==> config.mk <==
export PLATFORM = ihp-sg13g2
export DESIGN_NAME = stopwatch_core
export DESIGN_NICKNAME = d
export VERILOG_FILES = /design/src/rtl/stopwatch_core.sv
export SDC_FILE = /design/constraint.sdc
export NUM_CORES = 1
export LEC_CHECK = 0
export ABC_AREA = 1
export BUFFER_PORTS_ARGS = -buffer_cell sg13g2_buf_1
export CORE_MARGIN = 18
export CORE_UTILIZATION = 53
export DETAILED_ROUTE_END_ITERATION = 12
export PLACE_DENSITY = 0.77
export REMOVE_ABC_BUFFERS = 1
export SLEW_MARGIN = 40
export SYNTH_ARGS = -nofsm -noshare
export SYNTH_HDL_FRONTEND = slang
export SYNTH_SLANG_ARGS = --single-unit
export TNS_END_PERCENT = 20
==> constraint.sdc <==
create_clock -name clk_10000Hz -period 1.5 [get_ports clk_10000Hz]
set_input_delay 0.3 -clock clk_10000Hz [delete_from_list [all_inputs] [get_ports clk_10000Hz]]
set_output_delay 0.3 -clock clk_10000Hz [all_outputs]
set_load 0.01 [all_outputs]
==> src/rtl/stopwatch_core.sv <==
// stopwatch_core: tick-driven stopwatch with BCD cs/sec/min counters, phase-preserving
// pause/resume, a show-ahead lap FIFO and a sticky minute-wrap overflow flag.
module stopwatch_core #(
   parameter int unsigned TICK_DIV  = 100,
   parameter int unsigned MAX_MIN   = 60,
   parameter int unsigned LAP_DEPTH = 4
) (
   input  logic        clk_10000Hz,
   input  logic        reset,
   input  logic        start_stop,
   input  logic        clear,
   input  logic        lap,
   input  logic        lap_rd,
   output logic        running,
   output logic [7:0]  cs_bcd,
   output logic [7:0]  sec_bcd,
   output logic [7:0]  min_bcd,
   output logic [23:0] lap_time,
   output logic        lap_valid,
   output logic        lap_full,
   output logic        overflow
);
   localparam int unsigned   PW         = (TICK_DIV > 1) ? $clog2(TICK_DIV) : 1;
   localparam int unsigned   AW         = $clog2(LAP_DEPTH);
   localparam logic [PW-1:0] PRESC_LAST = PW'(TICK_DIV - 1);
   localparam logic [7:0]    MIN_LAST   = {4'((MAX_MIN - 1) / 10), 4'((MAX_MIN - 1) % 10)};

   typedef enum logic {STOPPED = 1'b0, RUNNING = 1'b1} state_t;

   state_t        state, state_next;
   logic [PW-1:0] presc, presc_next;
   logic          tick;
   logic [7:0]    cs_next, sec_next, min_next;
   logic          ovf_next;

   logic [AW:0]   wr_ptr, rd_ptr, wr_next, rd_next;
   logic [23:0]   mem [LAP_DEPTH];
   logic [23:0]   now_time, head_next;
   logic          empty, full, do_push, do_pop;

   function automatic logic [7:0] bcd_inc(input logic [7:0] v);
      logic [7:0] r;
      if (v[3:0] == 4'd9) begin
         r[3:0] = 4'd0;
         r[7:4] = (v[7:4] == 4'd9) ? 4'd0 : v[7:4] + 4'd1;
      end else begin
         r[3:0] = v[3:0] + 4'd1;
         r[7:4] = v[7:4];
      end
      return r;
   endfunction

   always_comb begin
      state_next = state;
      if (clear)
         state_next = STOPPED;
      else if (start_stop)
         state_next = (state == RUNNING) ? STOPPED : RUNNING;
   end

   // A terminal count still ticks in the cycle start_stop stops the watch.
   assign tick = (state == RUNNING) && (presc == PRESC_LAST) && !clear;

   always_comb begin
      presc_next = presc;
      if (clear)
         presc_next = '0;
      else if (state == RUNNING)
         presc_next = (presc == PRESC_LAST) ? '0 : presc + 1'b1;
   end

   always_comb begin
      cs_next  = cs_bcd;
      sec_next = sec_bcd;
      min_next = min_bcd;
      ovf_next = overflow;
      if (clear) begin
         cs_next  = '0;
         sec_next = '0;
         min_next = '0;
         ovf_next = 1'b0;
      end else if (tick) begin
         cs_next = bcd_inc(cs_bcd);
         if (cs_bcd == 8'h99) begin
            if (sec_bcd == 8'h59) begin
               sec_next = '0;
               if (min_bcd == MIN_LAST) begin
                  min_next = '0;
                  ovf_next = 1'b1;
               end else begin
                  min_next = bcd_inc(min_bcd);
               end
            end else begin
               sec_next = bcd_inc(sec_bcd);
            end
         end
      end
   end

   assign now_time = {min_bcd, sec_bcd, cs_bcd};
   assign empty    = (wr_ptr == rd_ptr);
   assign full     = (wr_ptr[AW] != rd_ptr[AW]) && (wr_ptr[AW-1:0] == rd_ptr[AW-1:0]);
   assign do_pop   = lap_rd && !empty && !clear;
   assign do_push  = lap && !clear && (!full || do_pop);

   // The registered head must see a push that lands in the slot becoming the head.
   always_comb begin
      wr_next = wr_ptr;
      rd_next = rd_ptr;
      if (clear) begin
         wr_next = '0;
         rd_next = '0;
      end else begin
         if (do_push) wr_next = wr_ptr + 1'b1;
         if (do_pop)  rd_next = rd_ptr + 1'b1;
      end
      if (rd_next == wr_next)
         head_next = '0;
      else if (do_push && (rd_next == wr_ptr))
         head_next = now_time;
      else
         head_next = mem[rd_next[AW-1:0]];
   end

   always_ff @(posedge clk_10000Hz or posedge reset) begin
      if (reset) begin
         state     <= STOPPED;
         running   <= 1'b0;
         presc     <= '0;
         cs_bcd    <= '0;
         sec_bcd   <= '0;
         min_bcd   <= '0;
         overflow  <= 1'b0;
         wr_ptr    <= '0;
         rd_ptr    <= '0;
         lap_time  <= '0;
         lap_valid <= 1'b0;
         lap_full  <= 1'b0;
      end else begin
         state     <= state_next;
         running   <= (state_next == RUNNING);
         presc     <= presc_next;
         cs_bcd    <= cs_next;
         sec_bcd   <= sec_next;
         min_bcd   <= min_next;
         overflow  <= ovf_next;
         wr_ptr    <= wr_next;
         rd_ptr    <= rd_next;
         lap_time  <= head_next;
         lap_valid <= (rd_next != wr_next);
         lap_full  <= (wr_next[AW] != rd_next[AW]) && (wr_next[AW-1:0] == rd_next[AW-1:0]);
      end
   end

   always_ff @(posedge clk_10000Hz) begin
      if (do_push)
         mem[wr_ptr[AW-1:0]] <= now_time;
   end

endmodule

==> ihp-sg13g2_excerpts/config.mk <==
# From ihp-sg13g2/config.mk (excerpt)
# The design's config.mk overrides what is set with ?=.
export DONT_USE_CELLS += \
sg13g2_lgcp_1 \
sg13g2_sighold \
sg13g2_slgcp_1 \
sg13g2_dfrbp_2
export MIN_ROUTING_LAYER    ?= Metal2
export MAX_ROUTING_LAYER    ?= Metal5
==> ihp-sg13g2_excerpts/tech.lef <==
# From ihp-sg13g2/lef/sg13g2_tech.lef (excerpt)
LAYER Metal2
  TYPE ROUTING ;
  DIRECTION VERTICAL ;
  PITCH 0.48 ;
  WIDTH 0.20 ;
END Metal2
LAYER Metal3
  TYPE ROUTING ;
  DIRECTION HORIZONTAL ;
  PITCH 0.42 ;
  WIDTH 0.20 ;
END Metal3
LAYER Metal4
  TYPE ROUTING ;
  DIRECTION VERTICAL ;
  PITCH 0.48 ;
  WIDTH 0.20 ;
END Metal4
LAYER Metal5
  TYPE ROUTING ;
  DIRECTION HORIZONTAL ;
  PITCH 0.42 ;
  WIDTH 0.20 ;
END Metal5
# From ihp-sg13g2/lef/sg13g2_stdcell.lef (excerpt)
SITE CoreSite
  CLASS CORE ;
  SIZE 0.48 BY 3.78 ;
END CoreSite
==> ihp-sg13g2_excerpts/setRC.tcl <==
# From ihp-sg13g2/setRC.tcl (excerpt)
# kohm/um and pF/um, for estimates until the routed wires are extracted.
set_layer_rc -layer Metal2 -resistance 2.53519E-03 -capacitance 1.69121E-04
set_layer_rc -layer Metal3 -resistance 1.54329E-03 -capacitance 1.82832E-04
set_layer_rc -layer Metal4 -resistance 6.31424E-04 -capacitance 1.66454E-04
set_layer_rc -layer Metal5 -resistance 6.84051E-04 -capacitance 8.57431E-05
set_wire_rc -signal -resistance 2.07259E-03 -capacitance 1.73072E-04
set_wire_rc -clock -resistance 2.48603E-03 -capacitance 1.44812E-04
==> ihp-sg13g2_excerpts/cells.lib <==
/* An excerpt, not the whole library; the values are those that the flow read. It holds, for a
   selection of cell families, the type with the most total area after synthesis of the first run.
   Some cells of the worst setup path after synthesis of the first run are included. Some of that
   path's arcs have their delay table, with only the index points near the path's slews and loads.
   Everything else is left out. */
/* ihp-sg13g2/lib/sg13g2_stdcell_typ_1p20V_25C.lib */
library (sg13g2_stdcell_typ_1p20V_25C) {
  delay_model : table_lookup;
  capacitive_load_unit (1,pf);
  leakage_power_unit : "1pW";
  time_unit : "1ns";
  voltage_unit : "1V";
  input_threshold_pct_fall : 50;
  input_threshold_pct_rise : 50;
  nom_temperature : 25;
  nom_voltage : 1.2;
  output_threshold_pct_fall : 50;
  output_threshold_pct_rise : 50;
  slew_lower_threshold_pct_fall : 20;
  slew_lower_threshold_pct_rise : 20;
  slew_upper_threshold_pct_fall : 80;
  slew_upper_threshold_pct_rise : 80;
  operating_conditions (sg13g2_stdcell_typ_1p20V_25C) {
    process : 1;
    temperature : 25;
    voltage : 1.2;
  }
  lu_table_template (TIMING_DELAY_7x7ds1) {
    variable_1 : input_net_transition;
    variable_2 : total_output_net_capacitance;
  }
  cell (sg13g2_a21oi_1) {
    area : 9.072;
    cell_leakage_power : 114.477;
    pin (Y) {
      direction : "output";
      function : "!((A1*A2)+B1)";
    }
    pin (A1) {
      direction : "input";
      capacitance : 0.00301392;
    }
    pin (A2) {
      direction : "input";
      capacitance : 0.00304949;
    }
    pin (B1) {
      direction : "input";
      capacitance : 0.00287829;
    }
  }
  cell (sg13g2_buf_2) {
    area : 9.072;
    pin (X) {
      direction : "output";
      function : "A";
      timing () {
        related_pin : "A";
        timing_sense : positive_unate;
        timing_type : combinational;
        cell_rise (TIMING_DELAY_7x7ds1) {
          index_1 ("0.0186, 0.0966");
          index_2 ("0.001, 0.0468");
          values ( \
            "0.0560683, 0.126202", \
            "0.0935084, 0.164723" \
          );
        }
      }
    }
    pin (A) {
      direction : "input";
      capacitance : 0.00261926;
    }
  }
  cell (sg13g2_dfrbpq_1) {
    area : 48.9888;
    cell_leakage_power : 510.516;
    pin (Q) {
      direction : "output";
      function : "IQ";
    }
    pin (CLK) {
      direction : "input";
      capacitance : 0.00276968;
    }
    pin (D) {
      direction : "input";
      capacitance : 0.00141962;
    }
    pin (RESET_B) {
      direction : "input";
      capacitance : 0.00508666;
    }
    ff (IQ,IQN) {
      clear : "RESET_B'";
      clocked_on : "CLK";
      next_state : "D";
    }
  }
  cell (sg13g2_inv_1) {
    area : 5.4432;
    pin (Y) {
      direction : "output";
      function : "!(A)";
      timing () {
        related_pin : "A";
        timing_sense : negative_unate;
        timing_type : combinational;
        cell_rise (TIMING_DELAY_7x7ds1) {
          index_1 ("0.0186, 0.0966, 0.174");
          index_2 ("0.001, 0.0234");
          values ( \
            "0.0205647, 0.0848969", \
            "0.0398334, 0.127379", \
            "0.0494593, 0.16103" \
          );
        }
      }
    }
    pin (A) {
      direction : "input";
      capacitance : 0.00286745;
    }
  }
  cell (sg13g2_nand2_1) {
    area : 7.2576;
    cell_leakage_power : 81.2456;
    pin (Y) {
      direction : "output";
      function : "!(A*B)";
      timing () {
        related_pin : "A";
        timing_sense : negative_unate;
        timing_type : combinational;
        cell_rise (TIMING_DELAY_7x7ds1) {
          index_1 ("0.0966, 0.174");
          index_2 ("0.001, 0.0234, 0.039");
          values ( \
            "0.0437056, 0.129513, 0.174291", \
            "0.0541793, 0.163308, 0.213434" \
          );
        }
      }
    }
    pin (A) {
      direction : "input";
      capacitance : 0.00288593;
    }
    pin (B) {
      direction : "input";
      capacitance : 0.00297812;
    }
  }
  cell (sg13g2_nand4_1) {
    area : 10.8864;
    pin (Y) {
      direction : "output";
      function : "!(A*B*C*D)";
      timing () {
        related_pin : "D";
        timing_sense : negative_unate;
        timing_type : combinational;
        cell_fall (TIMING_DELAY_7x7ds1) {
          index_1 ("0.0186, 0.0966, 0.174");
          index_2 ("0.001, 0.0234");
          values ( \
            "0.0829563, 0.26089", \
            "0.108794, 0.289985", \
            "0.1265, 0.313436" \
          );
        }
      }
    }
    pin (A) {
      direction : "input";
      capacitance : 0.00287103;
    }
    pin (B) {
      direction : "input";
      capacitance : 0.00301034;
    }
    pin (C) {
      direction : "input";
      capacitance : 0.00302907;
    }
    pin (D) {
      direction : "input";
      capacitance : 0.00299934;
    }
  }
  cell (sg13g2_nor2b_1) {
    area : 9.072;
    pin (Y) {
      direction : "output";
      function : "!(A+!B_N)";
      timing () {
        related_pin : "A";
        timing_sense : negative_unate;
        timing_type : combinational;
        cell_rise (TIMING_DELAY_7x7ds1) {
          index_1 ("0.0186, 0.0966");
          index_2 ("0.001, 0.0234");
          values ( \
            "0.035322, 0.168088", \
            "0.0582541, 0.20336" \
          );
        }
      }
    }
    pin (A) {
      direction : "input";
      capacitance : 0.00292348;
    }
    pin (B_N) {
      direction : "input";
      capacitance : 0.00226593;
    }
  }
  cell (sg13g2_o21ai_1) {
    area : 9.072;
    cell_leakage_power : 126.64;
    pin (Y) {
      direction : "output";
      function : "!((A1+A2)*B1)";
    }
    pin (A1) {
      direction : "input";
      capacitance : 0.00337155;
    }
    pin (A2) {
      direction : "input";
      capacitance : 0.0033406;
    }
    pin (B1) {
      direction : "input";
      capacitance : 0.00320963;
    }
  }
}
# The excerpt's cells in the synthesized netlist of the first run
[synth_cell_usage]
columns = ["cell_type", "count", "area_um2"]
rows = [
  ["dfrbpq_1", 161, 7887.2],
  ["nand2_1", 217, 1574.9],
  ["o21ai_1", 157, 1424.3],
  ["a21oi_1", 57, 517.1],
  ["inv_1", 82, 446.3],
  ["nor2b_1", 37, 335.7],
  ["buf_2", 18, 163.3],
  ["nand4_1", 7, 76.2],
  ["other types (22)", 187, 1719.9],
  ["total", 923, 14144.9],
]

# Slew, load and delay along the worst setup path after synthesis of the first run
# Ideal clock, no wire load.
[synth_path_start]
path_type = "input port to flip-flop"
port_arrival_ns = 0.3000
[synth_path_arcs]
columns = ["cell_type", "pins", "edge_in_out", "input_slew_ns", "load_cap_pF", "arc_delay_ns", "t_out_ns"]
rows = [
  ["buf_4", "A -> X", "fall -> fall", 0.0000, 0.0255, 0.0705, 0.3705],
  ["inv_4", "A -> Y", "fall -> rise", 0.0337, 0.0298, 0.0423, 0.4127],
  ["nand2_1", "A -> Y", "rise -> fall", 0.0401, 0.0057, 0.0571, 0.4698],
  ["inv_1", "A -> Y", "fall -> rise", 0.0480, 0.0093, 0.0550, 0.5248],
  ["nand4_1", "D -> Y", "rise -> fall", 0.0507, 0.0085, 0.1539, 0.6787],
  ["nand2_1", "A -> Y", "fall -> rise", 0.1334, 0.0060, 0.0702, 0.7489],
  ["nor2b_1", "A -> Y", "rise -> fall", 0.0559, 0.0036, 0.0392, 0.7881],
  ["buf_4", "A -> X", "fall -> fall", 0.0262, 0.0336, 0.0887, 0.8768],
  ["nor2b_1", "A -> Y", "fall -> rise", 0.0403, 0.0030, 0.0538, 0.9307],
  ["nor2_1", "B -> Y", "rise -> fall", 0.0479, 0.0028, 0.0350, 0.9656],
  ["nor2b_1", "A -> Y", "fall -> rise", 0.0325, 0.0027, 0.0494, 1.0150],
  ["buf_2", "A -> X", "rise -> rise", 0.0438, 0.0192, 0.0962, 1.1113],
  ["buf_2", "A -> X", "rise -> rise", 0.0512, 0.0296, 0.1159, 1.2272],
  ["nand3_1", "A -> Y", "rise -> fall", 0.0714, 0.0022, 0.0691, 1.2963],
  ["nor2b_1", "B_N -> Y", "fall -> fall", 0.0578, 0.0014, 0.0767, 1.3730],
]
[synth_path_end]
arrival_ns = 1.3730
required_time_ns = 1.3822
slack_ns = 0.0091

==> impl_results.md, run 1 <==
- DR iter-0 viols: 384
- Syn. warnings: 1
- Detailed placement HPWL: 20400 um
- Failing checks: fanout limit, setup timing
- First-pass GRT wire length: 44400 um
- CP peak stage delay: 0.19 ns
- Crit path depth: 16
- Worst Path Required: 1.75 ns
- Most frequent cells in the layout: nand2_1, buf_1, o21ai_1
- Setup violators final: 26
- Die Span X: 199 um
- CP Launch Type: register
- Slew @ Worst Pin: 0.243 ns
- Row cnt: 42
- Final period util: 1.08
- Final Non-Filler Cells: 1261
- Sequential cell area: 7900 um^2
- CTS H-Tree Depth: 5
- Crit path cell chain: buf_2, inv_1, nor2_1, inv_1, nor3_2, nand2_2, xnor2_1, buf_1, nor3_2, nor2_2, buf_1, buf_1, buf_1, buf_1, buf_1, nor2b_1
- Max-fanout violation count: 1
- Max-slew violation count: 0
- VDD IR max: 8.70 mV
- Die Ht: 199 um
- Total CTS buffers: 49
- Core area: 25800 um^2
- Slew HR: 0.903
- Avg Inst Size Synth: 15.3 um^2
- Port-buffer cells: 57
- Slowest stage cell, crit path: dfrbpq_2
- I/O pins: 58
- Worst-path clk slew: 0.03 ns
- WL/cell: 23.2 um
- Final #Nets: 1268
- Post-Synthesis Cell Area: 14100 um^2
- Gr usage total: 0.0963
- Largest net degree at the start of global routing: 17
- RSZ-0062 raised after global routing: yes
- Cts hold-fix bufs: 0
- Starting Density: 0.548
- Crit Path Max Fanout: 4
- CP most frequent cell: buf_1
- Vias: 7144
- R2R cell count: 16
- Ant diodes: 0
- Clk Latency, worst-skew pair: 0.37 ns
- Reg2reg setup slack: -0.12 ns
- Worst Skew: 0.00686 ns
- Cell family with most CP delay: buffers and inverters
- Worst path bufs/invs: 9
- Multi-input logic area: 5440 um^2
- Critical Path Sink Type: register
- Status: finished with violations
- Pwr per Cell Area: 776 nW/um^2
- DRC: 0
- Tot Pwr: 14.5 mW
- Register area share after synthesis: 0.558
- Final Hold Fails: 0
- Pre-CTS setup slack: -0.259 ns
- DR vias/cell: 5.67
- Tap cell count: 0
- Clock Root Buffer: buf_8
- Final core utilization: 0.723
- Cell variety after synth: 30
- Placed cell areas: 16600 um^2
- Fin crit period: 1.62 ns
- Max Freq: 0.619 GHz
- Setup TNS: -1.60 ns
- WS Path Type: register to register
- Die ar.: 39700 um^2
- Share of layout cells above drive strength 1: 0.152
- Vias in the first global route: 6812
- Worst Hold Class: primary input to register
- CTS tree: done
- Routed Antenna Nets: 0
- Dpl cells: 1186
- WHS Path Cells: 3
- Clock sinks: 161
- Most common cell after layout, fill and taps aside: nand2_1
- Critical Path AT: 1.87 ns
- Gr ovfl total: 0
- Synth-to-Final Area Change: 32.0%
- Design Area, Final: 18700 um^2
- Synthesized flop and latch total: 161
- Worst hold slack: 0.132 ns
- Max-Cap Viols: 0
- Routed Wire Length: 29300 um
- Initial antenna violation count: 0
- Pre-antenna DRT Iters: 5
- Fillers: 1162
- Clock Path Buffers: 3
- Post-Syn Instances: 923
- Pleak: 588 nW
- GPL Wtd Cong: 0.483
- Final WS setup: -0.115 ns
synth_stat cells (all sizes together):
cell | n | area share
nand2 | 224 | 0.12
dfrbpq | 161 | 0.56
o21ai | 157 | 0.10
inv | 88 | 0.035
a21oi | 58 | 0.038
buf | 54 | 0.033
nor2 | 50 | 0.026
nor2b | 38 | 0.025
nand3 | 37 | 0.024
nor3 | 24 | 0.016
xnor2 | 10 | 0.010
nand4 | 7 | 0.0054
a22oi | 3 | 0.0023
nor4 | 3 | 0.0023
nand3b | 2 | 0.0018
xor2 | 2 | 0.0021
a221oi | 1 | 0.0010
and2 | 1 | 0.00064
and3 | 1 | 0.00090
and4 | 1 | 0.0010
tiehi | 1 | 0.00051
area by class of cell:
cell class | count | share of cell area
clock buffers | 49 | 0.0805
flip-flops and latches | 161 | 0.423
inverters | 88 | 0.0268
repair buffers | 247 | 0.141
tie cells | 96 | 0.0373
clock inverters | 1 | 0.000291
multi-input cells | 619 | 0.291
routing by layer:
| layer | track usage | vias up | wire length (um) |
|---|---|---|---|
| Metal5 | 0 | - | 1 |
| Metal1 | - | 3720 | - |
| Metal3 | 0.144 | 213 | 12000 |
| Metal4 | 0.00379 | 2 | 1290 |
| Metal2 | 0.249 | 3209 | 16000 |
sequential cells by signal, summed over array words and instances (netlist names):
signal / cells
min_bcd: 8
mem: 96
overflow: 1
lap_time: 24
cs_bcd: 8
sec_bcd: 8
rd_ptr: 3
state: 1
presc: 7
wr_ptr: 3
lap_valid: 1
lap_full: 1
worst reg2reg max path, delay by kind of cell, from the launching register on:
kind	cells	stage delay (ns)
xor+xnor	1	0.15
buf+inv	9	0.66
flops	1	0.19
simple gates	6	0.50
timing repair:
action	4_1_cts	5_1_grt
pin swaps	9	14
gates resized for setup	29	43
hold endpoints to repair	0	0
cloned	0	0
setup endpoints to repair	29	67
setup buffers	12	15
kinds of logic (layout without fill, tap and decap cells):
| logic type | count (synthesis) | in the layout | synth area share |
|---|---|---|---|
| AND/OR/NAND/NOR | 388 | 388 | 0.220 |
| XOR/XNOR | 12 | 12 | 0.0123 |
| other | 1 | 96 | 0.000513 |
| flip-flops | 161 | 161 | 0.558 |
| AO/OA/AOI/OAI | 219 | 219 | 0.142 |
| buffers and inverters | 142 | 385 | 0.0682 |
worst paths after layout:
check	start	to
min in group asynchronous	reset	lap_time[19]
min reg2reg	mem[0][2]	mem[0][2]
min	start_stop	state
max in group asynchronous	reset	presc[1]
max reg2reg	wr_ptr[0]	lap_full
max	wr_ptr[0]	lap_full
report_power, final:
part	internal, mW	total (mW)	switching, mW
clock	3.16	4.58	1.42
sequential	7.11	7.46	0.350
combinational	1.05	2.45	1.40
total	11.3	14.5	3.16
Power figures use the tool's default switching activity.
==> inputs of run 2 (changes only) <==
Settings changed: ABC_AREA 1 to default, BUFFER_PORTS_ARGS -buffer_cell sg13g2_buf_1 to default, DONT_BUFFER_PORTS from default to 1, PLACE_DENSITY 0.77 to 0.74.
==> run 2 against run 1 <==
Net effect: the flow finishes with violations (hold timing, fanout limit, setup timing); design area up 0.59%; setup slack got worse by 0.095 ns; hold slack got worse by 0.13 ns; critical path depth is 5 lower; synthesized cell count fell by 12%; clock skew fell by 0.0011 ns; final cell count decreased by 15%; area after synthesis rose by 3.9%.
==> impl_results.md, run 2 <==
- Worst Hold Class: primary input to register
- Initial antenna violation count: 0
- Setup violators final: 27
- Pre-antenna DRT Iters: 5
- Routed Wire Length: 29800 um
- Crit Path Max Fanout: 7
- Gr ovfl total: 0
- DR WL Metal4: 1350 um
- CTS H-Tree Depth: 5
- RR Startpoint: rd_ptr[0]
- Most frequent cell after synthesis: dfrbpq_1
- CP Launch Type: register
- Most frequent cells in the layout: dfrbpq_1, buf_1, tiehi
- Register area share after synthesis: 0.537
- Worst hold slack: -0.00252 ns
- Failing checks: hold timing, fanout limit, setup timing
- Detailed placement HPWL: 20700 um
- NetSw: 2.78 mW
- Ant diodes: 0
- Max reg flops: 96
- Post-Synthesis Cell Area: 14700 um^2
- Yosys top cell area share: 0.537
- Final WS setup: -0.211 ns
- Clock Path Buffers: 3
- Design Area, Final: 18800 um^2
- Area contributors post-synth: dfrbpq_1, mux2_1, a221oi_1
- Tap cell count: 0
- Worst-path clk slew: 0.03 ns
- Die Ht: 203 um
- Synth-to-Final Area Change: 27.8%
- Vias: 6695
- Row cnt: 43
- Largest net degree at the start of global routing: 95
- DR vias/cell: 6.25
- Final period util: 1.14
- Avg Inst Size Synth: 18.1 um^2
- Die Span X: 203 um
- Part of the power in the clock network: 0.343
- Port-buffer cells: 0
- Clock Root Buffer: buf_8
- Post-Syn Instances: 813
- RSZ-0062 raised after global routing: yes
- DRC: 0
- Internal Power: 10.5 mW
- GPL Wtd Cong: 0.462
- Reg2reg setup slack: -0.21 ns
- Clock sinks: 161
- Syn. warnings: 1
- Clk Latency, worst-skew pair: 0.37 ns
- Starting Density: 0.545
- Pleak: 666 nW
- Worst Path Required: 1.75 ns
- Main flop type after synthesis: dfrbpq_1
- Cell family with most CP delay: compound AO/OA/AOI/OAI gates
- Slowest stage cell, crit path: a221oi_1
- Slew @ Worst Pin: 0.278 ns
- Final Hold Fails: 1
- Top cells by count, synth: dfrbpq_1, nand2_1, o21ai_1
- Routed Antenna Nets: 0
- Worst Skew: 0.00577 ns
- First-pass GRT wire length: 45600 um
- Max-slew violation count: 0
- Fin crit period: 1.71 ns
- Most common cell after layout, fill and taps aside: dfrbpq_1
- Critical Path Sink: lap_time[11]
- Max Freq: 0.585 GHz
- Status: finished with violations
- Share of layout cells above drive strength 1: 0.173
- Metal3 wire len: 12700 um
- Critical Path Start: rd_ptr[0]
- Crit path cell chain: xnor2_1, buf_1, nand3_1, a221oi_1, o21ai_1, a221oi_1, buf_2, buf_8, buf_8, or3_1, a21oi_2
- Max-fanout violation count: 1
- Gr usage total: 0.0958
- Crit path depth: 11
- Vias in the first global route: 6766
- Synthesized flop and latch total: 161
- Sequential share of power: 0.464
- Slew HR: 0.889
- Pwr per Cell Area: 709 nW/um^2
- WL/cell: 27.8 um
- R2R cell count: 11
- Critical Path AT: 1.96 ns
- Worst path bufs/invs: 4
- VDD IR max: 26.2 mV
- FF-to-FF End: lap_time[11]
- Total CTS buffers: 49
- DR iter-0 viols: 383
- Critical Path Sink Type: register
- Wl on Metal2: 15700 um
- Cell variety after synth: 34
- WHS Path Cells: 1
- Top Layer Used: Metal5
- Die ar.: 41000 um^2
- Net Sw Frac: 0.209
- WS Path Type: register to register
- Max-Cap Viols: 0
- Final #Nets: 1079
- I/O pins: 58
- Core area: 27000 um^2
- Top cell type by total area after synthesis: dfrbpq_1
- CTS tree: done
- Combinational share of power: 0.193
- CP peak stage delay: 0.24 ns
- Placed cell areas: 16500 um^2
run 2: cell count changes after synthesis, sizes merged, moves of 23 or more:
| cell | previous run | this run |
|---|---|---|
| a221oi | 1 | 53 |
| buf | 54 | 79 |
| inv | 88 | 24 |
| mux2 | 0 | 58 |
| nand2 | 224 | 89 |
| nand3 | 37 | 14 |
| o21ai | 157 | 72 |
| or3 | 0 | 28 |
run 2: kinds of logic after synthesis:
kind of cell    share of synthesized area
simple gates                        0.179
compound gates                      0.126
flops                               0.537
buf+inv                            0.0627
mux                                0.0716
xor+xnor                           0.0237
other cells                      0.000494
run 2: what timing repair did:
action                                  CTS  global route
cloned                                    0             0
endpoints found under the hold margin     0             3
endpoints found under the setup margin   48           119
hold buffers                              0             1
pin swaps                                22            30
resized for setup                        40            62
setup buffers                            14             6
run 2: worst min-delay path by stage:
stage	slack, ns	endpoint	from
final	-0.003	presc[1]	clear
after CTS	0.006	presc[1]	clear
after global placement	0.27	mem[2][14]	mem[2][14]
after detailed placement	0.28	mem[2][14]	mem[2][14]
after global routing	0.01	presc[1]	clear
after floorplan	0.26	mem[2][0]	mem[2][0]
run 2: layout make-up:
class | count | area, um^2
clock buffers | 49 | 1500
tie cells | 96 | 697
flip-flops and latches | 161 | 7900
fillers | 1159 | 8210
inverters | 24 | 134
clock inverters | 1 | 5.44
multi-input cells | 548 | 6100
repair buffers | 193 | 2450
run 2: metal layers:
metal / GRT usage / vias up
Metal5: 0 / -
Metal3: 0.149 / 193
Metal2: 0.243 / 3101
Metal4: 0.00227 / 4
Metal1: - / 3397
run 2: per-stage QoR:
| stage | TNS [ns] | cells | total power, mW | worst slack [ns] | util |
|---|---|---|---|---|---|
| 2_1_floorplan | -77.48 | 829 | 7.18 | -1.37 | - |
| 3_3_place_gp | -4.18 | 1004 | 8.37 | -0.184 | 0.612 |
| 3_5_place_dp | -5.27 | 1004 | 8.41 | -0.190 | 0.612 |
| 4_1_cts | -3.06 | 1068 | 13.2 | -0.129 | 0.681 |
| 5_1_grt | -9.03 | 1072 | 13.7 | -0.303 | 0.696 |
| 6_report | -4.58 | 1072 | 13.3 | -0.211 | 0.696 |
run 2: power by group through the flow:
stage	combinational (mW)	sequential (mW)	clock [mW]
after global routing	2.76	6.20	4.80
final	2.57	6.18	4.57
after floorplan	0.964	6.21	0
after CTS	2.37	6.18	4.61
after global placement	2.14	6.23	0
after detailed placement	2.18	6.23	0
==> inputs of run 3 (changes only) <==
Settings changed: SETUP_SLACK_MARGIN from default to 0.1, SKIP_CTS_REPAIR_TIMING from default to 1.
==> run 3 against run 2 <==
Net effect: non-clock buffer count up 5; sequential share of layout area grew 0.26 points; the run still ends with hold timing, fanout limit, setup timing unresolved; critical endpoint is now lap_time[9]; utilization is 0.42 points lower; largest cell class unchanged; clock skew rose by 0.0042 ns; final cell count is 0.47% higher; hold slack worse by 0.0077 ns; routed wire length is 1.0% lower; sequential power about the same; combinational power shrank 4%; highest routed layer unchanged; design area fell by 0.61%.
==> impl_results.md, run 3 (synthesis gave the netlist of run 2 again) <==
- CP peak stage delay: 0.19 ns
- CP most frequent cell: buf_1
- Worst-path clk slew: 0.03 ns
- Hold path endpoint: cs_bcd[3]
- DR iter-0 viols: 423
- Part of the power in the clock network: 0.346
- Status: finished with violations
- Critical Path AT: 1.95 ns
- DR vias/cell: 6.23
- Pleak: 666 nW
- Internal Power: 10.5 mW
- DR WL Metal4: 1090 um
- Die Ht: 203 um
- DRC: 0
- WL/cell: 27.4 um
- Combinational share of power: 0.187
- Die Span X: 203 um
- Crit path cell chain: xnor2_1, buf_1, nand4_1, buf_1, a221oi_1, mux2_1, a221oi_1, nor4_2, buf_8, buf_1, a21oi_1
- Max-Cap Viols: 0
- Critical Path Sink Type: register
- CTS tree: done
- Routed Antenna Nets: 0
- Most frequent cells in the layout: dfrbpq_1, buf_1, tiehi
- Dpl cells: 1004
- Initial antenna violation count: 0
- Final period util: 1.13
- Hold Startpoint: clear
- Pre-antenna DRT Iters: 4
- WHS Path Cells: 1
- Gr ovfl total: 0
- Slew HR: 0.890
- VDD IR max: 9.21 mV
- Vias in the first global route: 6675
- CTS H-Tree Depth: 5
- RR Startpoint: rd_ptr[0]
- Clock Root Buffer: buf_8
- Final WS setup: -0.201 ns
- Wl on Metal2: 15900 um
- Total CTS buffers: 49
- Detailed placement HPWL: 20700 um
- Most common cell after layout, fill and taps aside: dfrbpq_1
- Gr usage total: 0.0936
- Crit path depth: 11
- Pwr per Cell Area: 709 nW/um^2
- Port-buffer cells: 0
- R2R cell count: 11
- FF-to-FF End: lap_time[9]
- Failing checks: hold timing, fanout limit, setup timing
- Core area: 27000 um^2
- First-pass GRT wire length: 44600 um
- Clock Path Buffers: 3
- NetSw: 2.76 mW
- Worst Skew: 0.0100 ns
- Routed Wire Length: 29500 um
- Setup violators final: 28
- Net Sw Frac: 0.209
- Clock sinks: 161
- Slowest stage cell, crit path: dfrbpq_2
- Final #Nets: 1084
- Starting Density: 0.545
- Cell family with most CP delay: buffers and inverters
- Max Freq: 0.588 GHz
- Clk Latency, worst-skew pair: 0.37 ns
- Max-slew violation count: 0
- RSZ-0062 raised after global routing: yes
- Max reg flops: 96
- Worst hold slack: -0.0102 ns
- Synth-to-Final Area Change: 27.0%
- Max-fanout violation count: 1
- Worst Path Required: 1.75 ns
- Fillers: 1179
- Crit Path Max Fanout: 7
- I/O pins: 58
- Worst path bufs/invs: 4
- Sequential share of power: 0.467
- Fin crit period: 1.70 ns
- GPL Wtd Cong: 0.462
- Largest net degree at the start of global routing: 95
- Worst Hold Class: primary input to register
- Final Non-Filler Cells: 1077
- Ant diodes: 0
- WS Path Type: register to register
- Die ar.: 41000 um^2
- Reg2reg setup slack: -0.20 ns
- Final Hold Fails: 7
- CP Launch Type: register
- Tap cell count: 0
- Share of layout cells above drive strength 1: 0.161
- Metal3 wire len: 12500 um
- Row cnt: 43
- Slew @ Worst Pin: 0.277 ns
- Vias: 6711
-- run 3: cell types whose count changed in the layout (fill, tap and decap cells not counted), sizes merged --
cell / change
buf: +5
-- run 3: how the worst max path moves through the flow --
| stage | to | slack (ns) | from |
|---|---|---|---|
| after global placement | lap_time[22] | -0.18 | rd_ptr[0] |
| after global routing | lap_time[10] | -0.35 | rd_ptr[0] |
| after detailed placement | lap_time[21] | -0.19 | clear |
| after floorplan | lap_time[0] | -1.37 | rd_ptr[1] |
| final | lap_time[9] | -0.20 | rd_ptr[0] |
| after CTS | lap_time[23] | -0.24 | rd_ptr[0] |
-- run 3: layout make-up --
cell class	instances	area, um^2	area share
flip-flops and latches	161	7900	0.423
inverters	24	134	0.00719
clock buffers	49	1500	0.0805
tie cells	96	697	0.0373
multi-input cells	548	6090	0.326
clock inverters	1	5.44	0.000291
repair buffers	198	2350	0.126
-- run 3: through the flow --
stage / worst slack (ns) / power, mW / setup TNS, ns / util / instance area, um^2
2_1_floorplan: -1.37 / 7.18 / -77.48 / - / 14600
3_3_place_gp: -0.184 / 8.37 / -4.18 / 0.612 / 16500
3_5_place_dp: -0.190 / 8.41 / -5.27 / 0.612 / 16500
4_1_cts: -0.240 / 13.0 / -5.36 / 0.668 / 18000
5_1_grt: -0.349 / 13.6 / -16.45 / 0.692 / 18700
6_report: -0.201 / 13.2 / -4.26 / 0.692 / 18700
-- run 3: worst register-to-register path, stage delays in order (launching register included) --
cell and delay [ns]:
dfrbpq_2 0.19, xnor2_1 0.15, buf_1 0.11, nand4_1 0.19, buf_1 0.12, a221oi_1 0.13
mux2_1 0.13, a221oi_1 0.09, nor4_2 0.17, buf_8 0.15, buf_1 0.11, a21oi_1 0.04
-- run 3: power by group through the flow --
stage | sequential, mW | clock (mW) | combinational (mW)
floorplan | 6.21 | 0 | 0.964
finish | 6.18 | 4.58 | 2.47
global placement | 6.23 | 0 | 2.14
detailed placement | 6.23 | 0 | 2.18
CTS | 6.18 | 4.61 | 2.19
global route | 6.20 | 4.80 | 2.65
-- run 3: routing by layer --
metal / part of all wire / global-route usage
Metal5: 0.0017 / 0
Metal3: 0.42 / 0.148
Metal2: 0.54 / 0.235
Metal4: 0.037 / 0.00183
